<file path="src/rtl/uart_rcv.sv">
// uart_rcv: 8N1 serial receiver. Synchronises RX, detects the start edge,
// samples each bit at its mid-point and presents the byte with sticky
// rdy / frame_err flags that the consumer acknowledges with clr_rdy.
module uart_rcv #(
    parameter int BAUD_CNT = 2604   // clocks per bit period, must be >= 4
) (
    input  logic       clk,
    input  logic       rst_n,
    input  logic       RX,
    input  logic       clr_rdy,
    output logic [7:0] rx_data,
    output logic       rdy,
    output logic       frame_err
);

    typedef enum logic {
        IDLE      = 1'b0,
        RECEIVING = 1'b1
    } state_t;

    // First sample lands mid start bit; later samples are one full period apart.
    localparam logic [11:0] HALF_RELOAD = 12'(BAUD_CNT / 2 - 1);
    localparam logic [11:0] FULL_RELOAD = 12'(BAUD_CNT - 1);

    state_t      state_q, state_d;
    logic        rx_meta_q, rx_s_q;
    logic [11:0] baud_cnt_q, baud_cnt_d;
    logic [3:0]  bit_cnt_q, bit_cnt_d;
    logic [8:0]  shift_reg_q, shift_reg_d;
    logic        shift, start_det, done;
    logic        rdy_q, frame_err_q;
    logic [7:0]  rx_data_q;

    // Two-flop synchroniser for the asynchronous line; presets to idle-high.
    always_ff @(posedge clk or negedge rst_n) begin
        if (!rst_n) begin
            rx_meta_q <= 1'b1;
            rx_s_q    <= 1'b1;
        end else begin
            // NOTE: sequential state uses non-blocking assignments so every flop
            // samples the pre-edge value of its source, whatever the statement order.
            rx_meta_q <= RX;
            rx_s_q    <= rx_meta_q;
        end
    end

    assign shift = (state_q == RECEIVING) && (baud_cnt_q == 12'd0);

    // Next-state logic: start detect, bit timing, glitch reject, completion.
    always_comb begin
        // NOTE: every signal written here gets a default first so no path
        // leaves one unassigned, which would otherwise infer a latch.
        state_d     = state_q;
        baud_cnt_d  = baud_cnt_q;
        bit_cnt_d   = bit_cnt_q;
        shift_reg_d = shift_reg_q;
        start_det   = 1'b0;
        done        = 1'b0;
        case (state_q)
            IDLE: begin
                baud_cnt_d = HALF_RELOAD;
                bit_cnt_d  = 4'd0;
                if (!rx_s_q) begin
                    start_det = 1'b1;
                    state_d   = RECEIVING;
                end
            end
            RECEIVING: begin
                baud_cnt_d = baud_cnt_q - 12'd1;
                if (shift) begin
                    baud_cnt_d  = FULL_RELOAD;
                    bit_cnt_d   = bit_cnt_q + 4'd1;
                    shift_reg_d = {rx_s_q, shift_reg_q[8:1]};
                    if (bit_cnt_q == 4'd0 && rx_s_q) begin
                        // Line was high again at the start-bit mid-point: glitch.
                        state_d = IDLE;
                    end else if (bit_cnt_q == 4'd9) begin
                        // Stop-bit sample: back to IDLE so a following start is seen.
                        state_d = IDLE;
                        done    = 1'b1;
                    end
                end
            end
            default: state_d = IDLE;
        endcase
    end

    // State register.
    always_ff @(posedge clk or negedge rst_n) begin
        if (!rst_n) state_q <= IDLE;
        else        state_q <= state_d;
    end

    // Bit timing counters and the receive shift register.
    always_ff @(posedge clk or negedge rst_n) begin
        if (!rst_n) begin
            baud_cnt_q  <= HALF_RELOAD;
            bit_cnt_q   <= 4'd0;
            shift_reg_q <= 9'h1FF;
        end else begin
            baud_cnt_q  <= baud_cnt_d;
            bit_cnt_q   <= bit_cnt_d;
            shift_reg_q <= shift_reg_d;
        end
    end

    // Output byte and sticky flags: completion wins over clr_rdy / start detect.
    always_ff @(posedge clk or negedge rst_n) begin
        if (!rst_n) begin
            rx_data_q   <= 8'h00;
            rdy_q       <= 1'b0;
            frame_err_q <= 1'b0;
        end else if (done) begin
            rx_data_q   <= shift_reg_d[7:0];
            rdy_q       <= 1'b1;
            frame_err_q <= ~rx_s_q;
        end else if (clr_rdy || start_det) begin
            rdy_q       <= 1'b0;
            frame_err_q <= 1'b0;
        end
    end

    assign rx_data   = rx_data_q;
    assign rdy       = rdy_q;
    assign frame_err = frame_err_q;

endmodule

</file>
<file path="config.mk">
export PLATFORM = asap7
export DESIGN_NAME = uart_rcv
export DESIGN_NICKNAME = d
export VERILOG_FILES = /design/src/rtl/uart_rcv.sv
export SDC_FILE = /design/constraint.sdc
export NUM_CORES = 1
export LEC_CHECK = 0
export ABC_AREA = 1
export BUFFER_PORTS_ARGS = -buffer_cell BUFx3_ASAP7_75t_R
export CAP_MARGIN = 10
export CORE_MARGIN = 1
export CORE_UTILIZATION = 45
export CORNER = BC
export CTS_BUF_LIST = BUFx8_ASAP7_75t_R
export DETAILED_ROUTE_END_ITERATION = 10
export GPL_TIMING_DRIVEN = 0
export PLACE_DENSITY = 0.68
export SKIP_CTS_REPAIR_TIMING = 1
export SYNTH_ARGS = -nofsm -noshare
export SYNTH_HDL_FRONTEND = slang
export SYNTH_SLANG_ARGS = --single-unit
</file>
<file path="constraint.sdc">
# times in ps, capacitances in fF
create_clock -name clk -period 200 [get_ports clk]
set_clock_uncertainty 5 [all_clocks]
set_input_delay 60 -clock clk [delete_from_list [all_inputs] [get_ports clk]]
set_output_delay 60 -clock clk [all_outputs]
set_load 2 [all_outputs]
</file>
==> flow_metrics.py, run 1 <==
metrics = {
    "layout": {
        "final_nets": 252,
        "design_area_sq_um": 33.7,
        "area_growth_pct": 20.7,
        "drive_gt1_frac": 0.209,
        "diodes": 0,
    },
    "synthesis": {
        "synth_common_cells": "DFFASRHQNx1, INVx1, NAND2x1",
        "yosys.area_share.adder": 0,
        "synth_cells": 189,
        "ys_async_sr_fraction": 1.00,
        "synth.most_common_cell": "DFFASRHQNx1",
        "synthTopCellsByArea": "DFFASRHQNx1, NAND2x1, NOR2x1, AO21x1, NAND3x1",
        "ys_ff_latch": 37,
        "syn_area_sq_um": 27.9,
        "synth_cell_types": 25,
        "avgSynthCellArea_sq_um": 0.147,
        "synth_simple_gate_area_frac": 0.234,
        "netlist.area_leader.share": 0.503,
        "synth_compound_area_frac": 0.154,
        "yosysWarnings": 1,
        "synth_comb_area_leader": "simple AND/OR/NAND/NOR gates",
        "synthXorXnorAreaFrac": 0.0230,
        "yosysTopAreaCell": "DFFASRHQNx1",
        "synth-main-ff-cell": "DFFASRHQNx1",
        "seq_area_frac_synth": 0.503,
    },
    "run": {
        "drv_cap": 0,
    },
    "drt": {
        "wire_per_inst_um": 1.37,
        "vias": 1714,
        "antenna_left": 0,
        "wl_um": 417,
        "drtIter0Drc": 24,
        "remaining_drc_errors": 0,
        "first_pass_iters": 2,
        "viasPerCell": 5.62,
    },
    "critical_path": {
        "cp-end-kind": "register",
        "start_kind": "register",
        "worstSetupEndpoint": "rx_data[7]",
        "cp-startpoint": "baud_cnt_q[2]",
        "worstPathRequired_ps": 217,
        "r2r_start": "baud_cnt_q[2]",
        "r2r-end": "rx_data[7]",
        "reg2reg_slack_ps": 4,
        "crit_fanout": 10,
        "reg2reg_depth": 7,
        "crit_type": "reg -> reg",
        "arrival_ps": 213,
    },
    "placed_design": {
        "hpwl_um": 295,
        "place_congestion": 0.522,
        "portBuffers": 13,
        "dpl_cell_area_sq_um": 32.2,
    },
    "floorplan": {
        "initial_utilization": 0.471,
        "row_count": 28,
        "dieArea_sq_um": 97.4,
        "core-area_sq_um": 59.2,
        "dieWidth_um": 9.87,
        "io_pins": 14,
        "die-height_um": 9.87,
    },
    "clock_tree": {
        "clk_path_buf_depth": 2,
        "htree_levels": 2,
        "cts_root_buf": "BUFx8",
        "clk_pin_slew_worst_paths_ps": 12,
        "worstSkewPairLatency_ps": 36,
        "cts_buffers": 5,
        "clock_sinks": 37,
        "cts_tree": "built",
    },
    "min_path": {
        "hold_class": "in -> reg",
        "hp-start": "RX",
    },
    "timing": {
        "max-slew-margin-rel": 0.685,
        "rsz0062_at_grt": "false",
        "setup_viol": 0,
        "hold_viol_final": 0,
        "fmax_mhz": 5110,
        "fin_crit_sh": 0.978,
        "final_max_slew_viol_count": 0,
        "setup_tns_ps": 0,
        "period_minus_slack_ps": 196,
        "worst_slew_pin_slew_ps": 101,
    },
    "power": {
        "ir_drop_uv": 4720,
        "p_leak_nw": 17.0,
        "power_density_nw_per_um2": 12600,
    },
    "outcome": {
        "status": "completed",
    },
    "global_route": {
        "grt_pass1_wl_um": 706,
        "grtUsageTotal": 0.0558,
        "grt_max_degree": 38,
        "gr-total-overflow": 0,
        "first_global_vias": 1594,
    },
}
==> through the flow <==
step / cells / util / setup slack, ps / power, mW / hold WS, ps
CTS: 302 / 0.564 / 4.57 / 0.427 / 16.2
detailed placement: 294 / 0.544 / 6.80 / 0.192 / 26.6
global route: 305 / 0.568 / 0.459 / 0.435 / 15.6
floorplan: 225 / - / 18.0 / 0.183 / 25.8
global placement: 294 / 0.544 / 7.42 / 0.192 / 26.0
finish: 305 / 0.568 / 4.42 / 0.423 / 16.8
==> per-layer routing <==
layer / wire [um] / GRT usage / vias up
M1: - / - / 667
M2: 181 / 0.127 / 987
M3: 206 / 0.111 / 48
M4: 20 / 0.0190 / 12
M5: 9 / 0.0146 / 0
M6: 0 / 0 / 0
M7: 0 / 0 / -
==> state kept, by name, summed over array words and instances, names as in the netlist <==
name,flops
rx_meta_q,1
rx_s_q,1
baud_cnt_q,12
state_q,1
rdy,1
shift_reg_q,8
bit_cnt_q,4
frame_err,1
rx_data,8
==> logic make-up (layout without fill, tap and decap cells) <==
logic type / after synthesis / after routing
AND/OR/NAND/NOR: 63 / 63
AO/OA/AOI/OAI: 42 / 42
buffers and inverters: 42 / 66
flip-flops: 37 / 37
XOR/XNOR: 4 / 4
other: 1 / 37
==> worst min path at each step <==
stage               cells after the start        end  slack [ps]
finish                                  1  rx_meta_q          17
global placement                        1     rx_s_q          26
CTS                                     1  rx_meta_q          16
floorplan                               1     rx_s_q          26
detailed placement                      1     rx_s_q          27
global route                            1  rx_meta_q          16
==> placed cells by master (no fill, tap or decap), types with 3 or more instances in the layout <==
cell type / instances
OR4x1: 3
BUFx8: 6
BUFx3: 17
NAND2x1: 21
BUFx6f: 3
NAND3x1: 10
NOR2x1: 20
AO21x1: 19
TIEHIx1: 37
BUFx2: 4
OA21x2: 7
OAI21x1: 5
AOI21x1: 9
DFFASRHQNx1: 37
XOR2x2: 3
INVx1: 33
==> worst max-delay path: stages (launching register included) <==
cell and delay, ps:
DFFASRHQNx1 50, NAND2x1 20, NOR2x2 17, NAND2x2 22, NOR2x2 17, BUFx6f 20
AO21x1 18, NAND2x1 8
==> area by class of cell <==
type,instances,area [sq um]
tie cells,37,1.62
repair buffers,16,1.40
fillers,321,25.5
clock buffers,6,1.05
plain buffers,8,0.816
flip-flops and latches,37,14.0
well taps,56,1.63
clock inverters,2,0.117
multi-input cells,109,11.5
inverters,34,1.52
==> power by group <==
part | switching, mW | internal, mW | total (mW)
registers | 0.000712 | 0.172 | 0.172
clock network | 0.0963 | 0.139 | 0.235
logic | 0.0132 | 0.00234 | 0.0156
total | 0.110 | 0.313 | 0.423
Note: power is estimated with default switching activity, not from simulation.
==> run 2, diff against run 1 <==
--- a/config.mk
+++ b/config.mk
@@ -13,7 +13,7 @@
 export CORNER = BC
 export CTS_BUF_LIST = BUFx8_ASAP7_75t_R
 export DETAILED_ROUTE_END_ITERATION = 10
-export GPL_TIMING_DRIVEN = 0
+export MAX_ROUTING_LAYER = M5
 export PLACE_DENSITY = 0.68
 export SKIP_CTS_REPAIR_TIMING = 1
 export SYNTH_ARGS = -nofsm -noshare
==> run 2 against run 1 <==
Wire length decreased by 6.0%. Largest power group unchanged. Critical endpoint is now rx_data[0]. Sequential share of layout area increased by 0.42 points. Critical path type unchanged. Core utilization down 0.57 points.
==> flow_metrics.py, run 2 (synthesized netlist as in run 1, its figures left out) <==
metrics = {
    "critical_path": {
        "cp_top_family": "simple AND/OR/NAND/NOR gates",
        "r2r-end": "rx_data[0]",
        "reg2reg_depth": 7,
        "critPathMostFrequentCell": "NAND2x1",
        "crit_path_cell_trace": "NAND2x1 -> NOR2x1 -> NAND2x1 -> NOR2x2 -> BUFx6f -> AO21x1 -> NAND2x1",
        "crit_buf_inv": 1,
        "reg2reg_slack_ps": 8,
        "worstPathRequired_ps": 217,
        "crit_type": "reg -> reg",
        "cp-end-kind": "register",
        "start_kind": "register",
        "crit_fanout": 18,
        "r2r_start": "baud_cnt_q[8]",
        "cpPeakStageDelay_ps": 49,
        "arrival_ps": 209,
        "crit_slowest_cell": "DFFASRHQNx1",
        "cp-startpoint": "baud_cnt_q[8]",
    },
    "min_path": {
        "hp-start": "RX",
        "min_path_cells": 1,
        "hold_class": "in -> reg",
        "min_to": "rx_meta_q",
    },
    "drt": {
        "wl_um": 392,
        "vias": 1665,
        "remaining_drc_errors": 0,
        "drtIter0Drc": 31,
        "antenna_left": 0,
        "wire_per_inst_um": 1.30,
        "first_pass_iters": 3,
        "viasPerCell": 5.51,
    },
    "clock_tree": {
        "htree_levels": 2,
        "cts_buffers": 5,
        "clk_path_buf_depth": 2,
        "cts_tree": "built",
        "worstSkewPairLatency_ps": 36,
        "cts_root_buf": "BUFx8",
        "clock_sinks": 37,
        "clk_pin_slew_worst_paths_ps": 12,
    },
    "timing": {
        "rsz0062_at_grt": "false",
        "max-slew-margin-rel": 0.642,
        "setup_viol": 0,
        "period_minus_slack_ps": 192,
        "hold_viol_final": 0,
        "worst_slew_pin_slew_ps": 115,
        "setup_slack_ps": 8.42,
        "setup_tns_ps": 0,
        "fin_crit_sh": 0.958,
        "final_max_slew_viol_count": 0,
        "fin_hold_ws_ps": 16.2,
        "fmax_mhz": 5220,
    },
    "layout": {
        "largest_reg_flops": 12,
        "regMostFlops": "baud_cnt_q",
        "design_area_sq_um": 33.3,
        "area_growth_pct": 19.5,
        "nFillCells": 330,
        "final_nets": 250,
        "layout.cells.most_common_list": "DFFASRHQNx1, TIEHIx1, INVx1, NAND2x1",
        "drive_gt1_frac": 0.203,
        "diodes": 0,
        "stdcell_count": 302,
        "fin_util": 0.563,
    },
    "global_route": {
        "gr-total-overflow": 0,
        "grt_max_degree": 38,
        "grt_pass1_wl_um": 672,
        "grtUsageTotal": 0.0695,
        "first_global_vias": 1533,
    },
    "power": {
        "pwr-share-seq": 0.431,
        "p_sw_mw": 0.109,
        "clockPowerShare": 0.531,
        "swShare": 0.272,
        "p_leak_nw": 16.7,
        "power_frac_comb": 0.039,
        "power_density_nw_per_um2": 12000,
        "ir_drop_uv": 3200,
        "p_total_mw": 0.400,
        "intPower_mw": 0.291,
    },
    "floorplan": {
        "row_count": 28,
        "die-height_um": 9.87,
        "dieWidth_um": 9.87,
        "dieArea_sq_um": 97.4,
        "io_pins": 14,
        "initial_utilization": 0.471,
        "core-area_sq_um": 59.2,
    },
    "placed_design": {
        "hpwl_um": 282,
        "dpl_cell_area_sq_um": 32.1,
        "portBuffers": 13,
        "place_congestion": 0.543,
        "dp.cells": 293,
        "pre_cts_slack_ps": 10.6,
    },
    "outcome": {
        "status": "completed",
    },
    "run": {
        "drv_cap": 0,
    },
}
run 2: cell types whose count changed in the layout (fill, tap and decap cells not counted), sizes merged:
cell	change
BUF	-3
run 2: metal layers:
layer | wire length [um] | GRT usage | up-vias
M3 | 198 | 0.0994 | 45
M6 | 0 | - | 0
M2 | 162 | 0.128 | 940
M1 | - | - | 662
M5 | 11 | 0.0202 | 0
M7 | 0 | - | -
M4 | 20 | 0.0149 | 18
run 2: final cells by class:
cell class | instances | area [sq um] | share of cell area
tap | 56 | 1.63 | 0.0490
clock inverter | 2 | 0.131 | 0.00394
sequential | 37 | 14.0 | 0.421
multi-input combinational | 109 | 11.5 | 0.344
timing repair buffer | 22 | 2.04 | 0.0613
inverter | 34 | 1.52 | 0.0455
tie | 37 | 1.62 | 0.0486
clock buffer | 5 | 0.875 | 0.0263
run 2: power by group through the flow:
stage / Combinational (mW) / Clock, mW / Sequential, mW
finish: 0.0154 / 0.213 / 0.172
global route: 0.0167 / 0.223 / 0.172
CTS: 0.0154 / 0.216 / 0.172
detailed placement: 0.0154 / 0 / 0.176
global placement: 0.0154 / 0 / 0.176
floorplan: 0.00719 / 0 / 0.176
run 2: how the worst max path moves through the flow:
stage / slack (ps) / to / depth (start not counted)
after detailed placement: 11 / rx_data[7] / 7
after global placement: 12 / bit_cnt_q[0] / 7
after floorplan: 18 / rx_data[0] / 7
after global routing: 3 / rx_data[7] / 7
final: 8 / rx_data[0] / 7
after CTS: 9 / rx_data[7] / 7
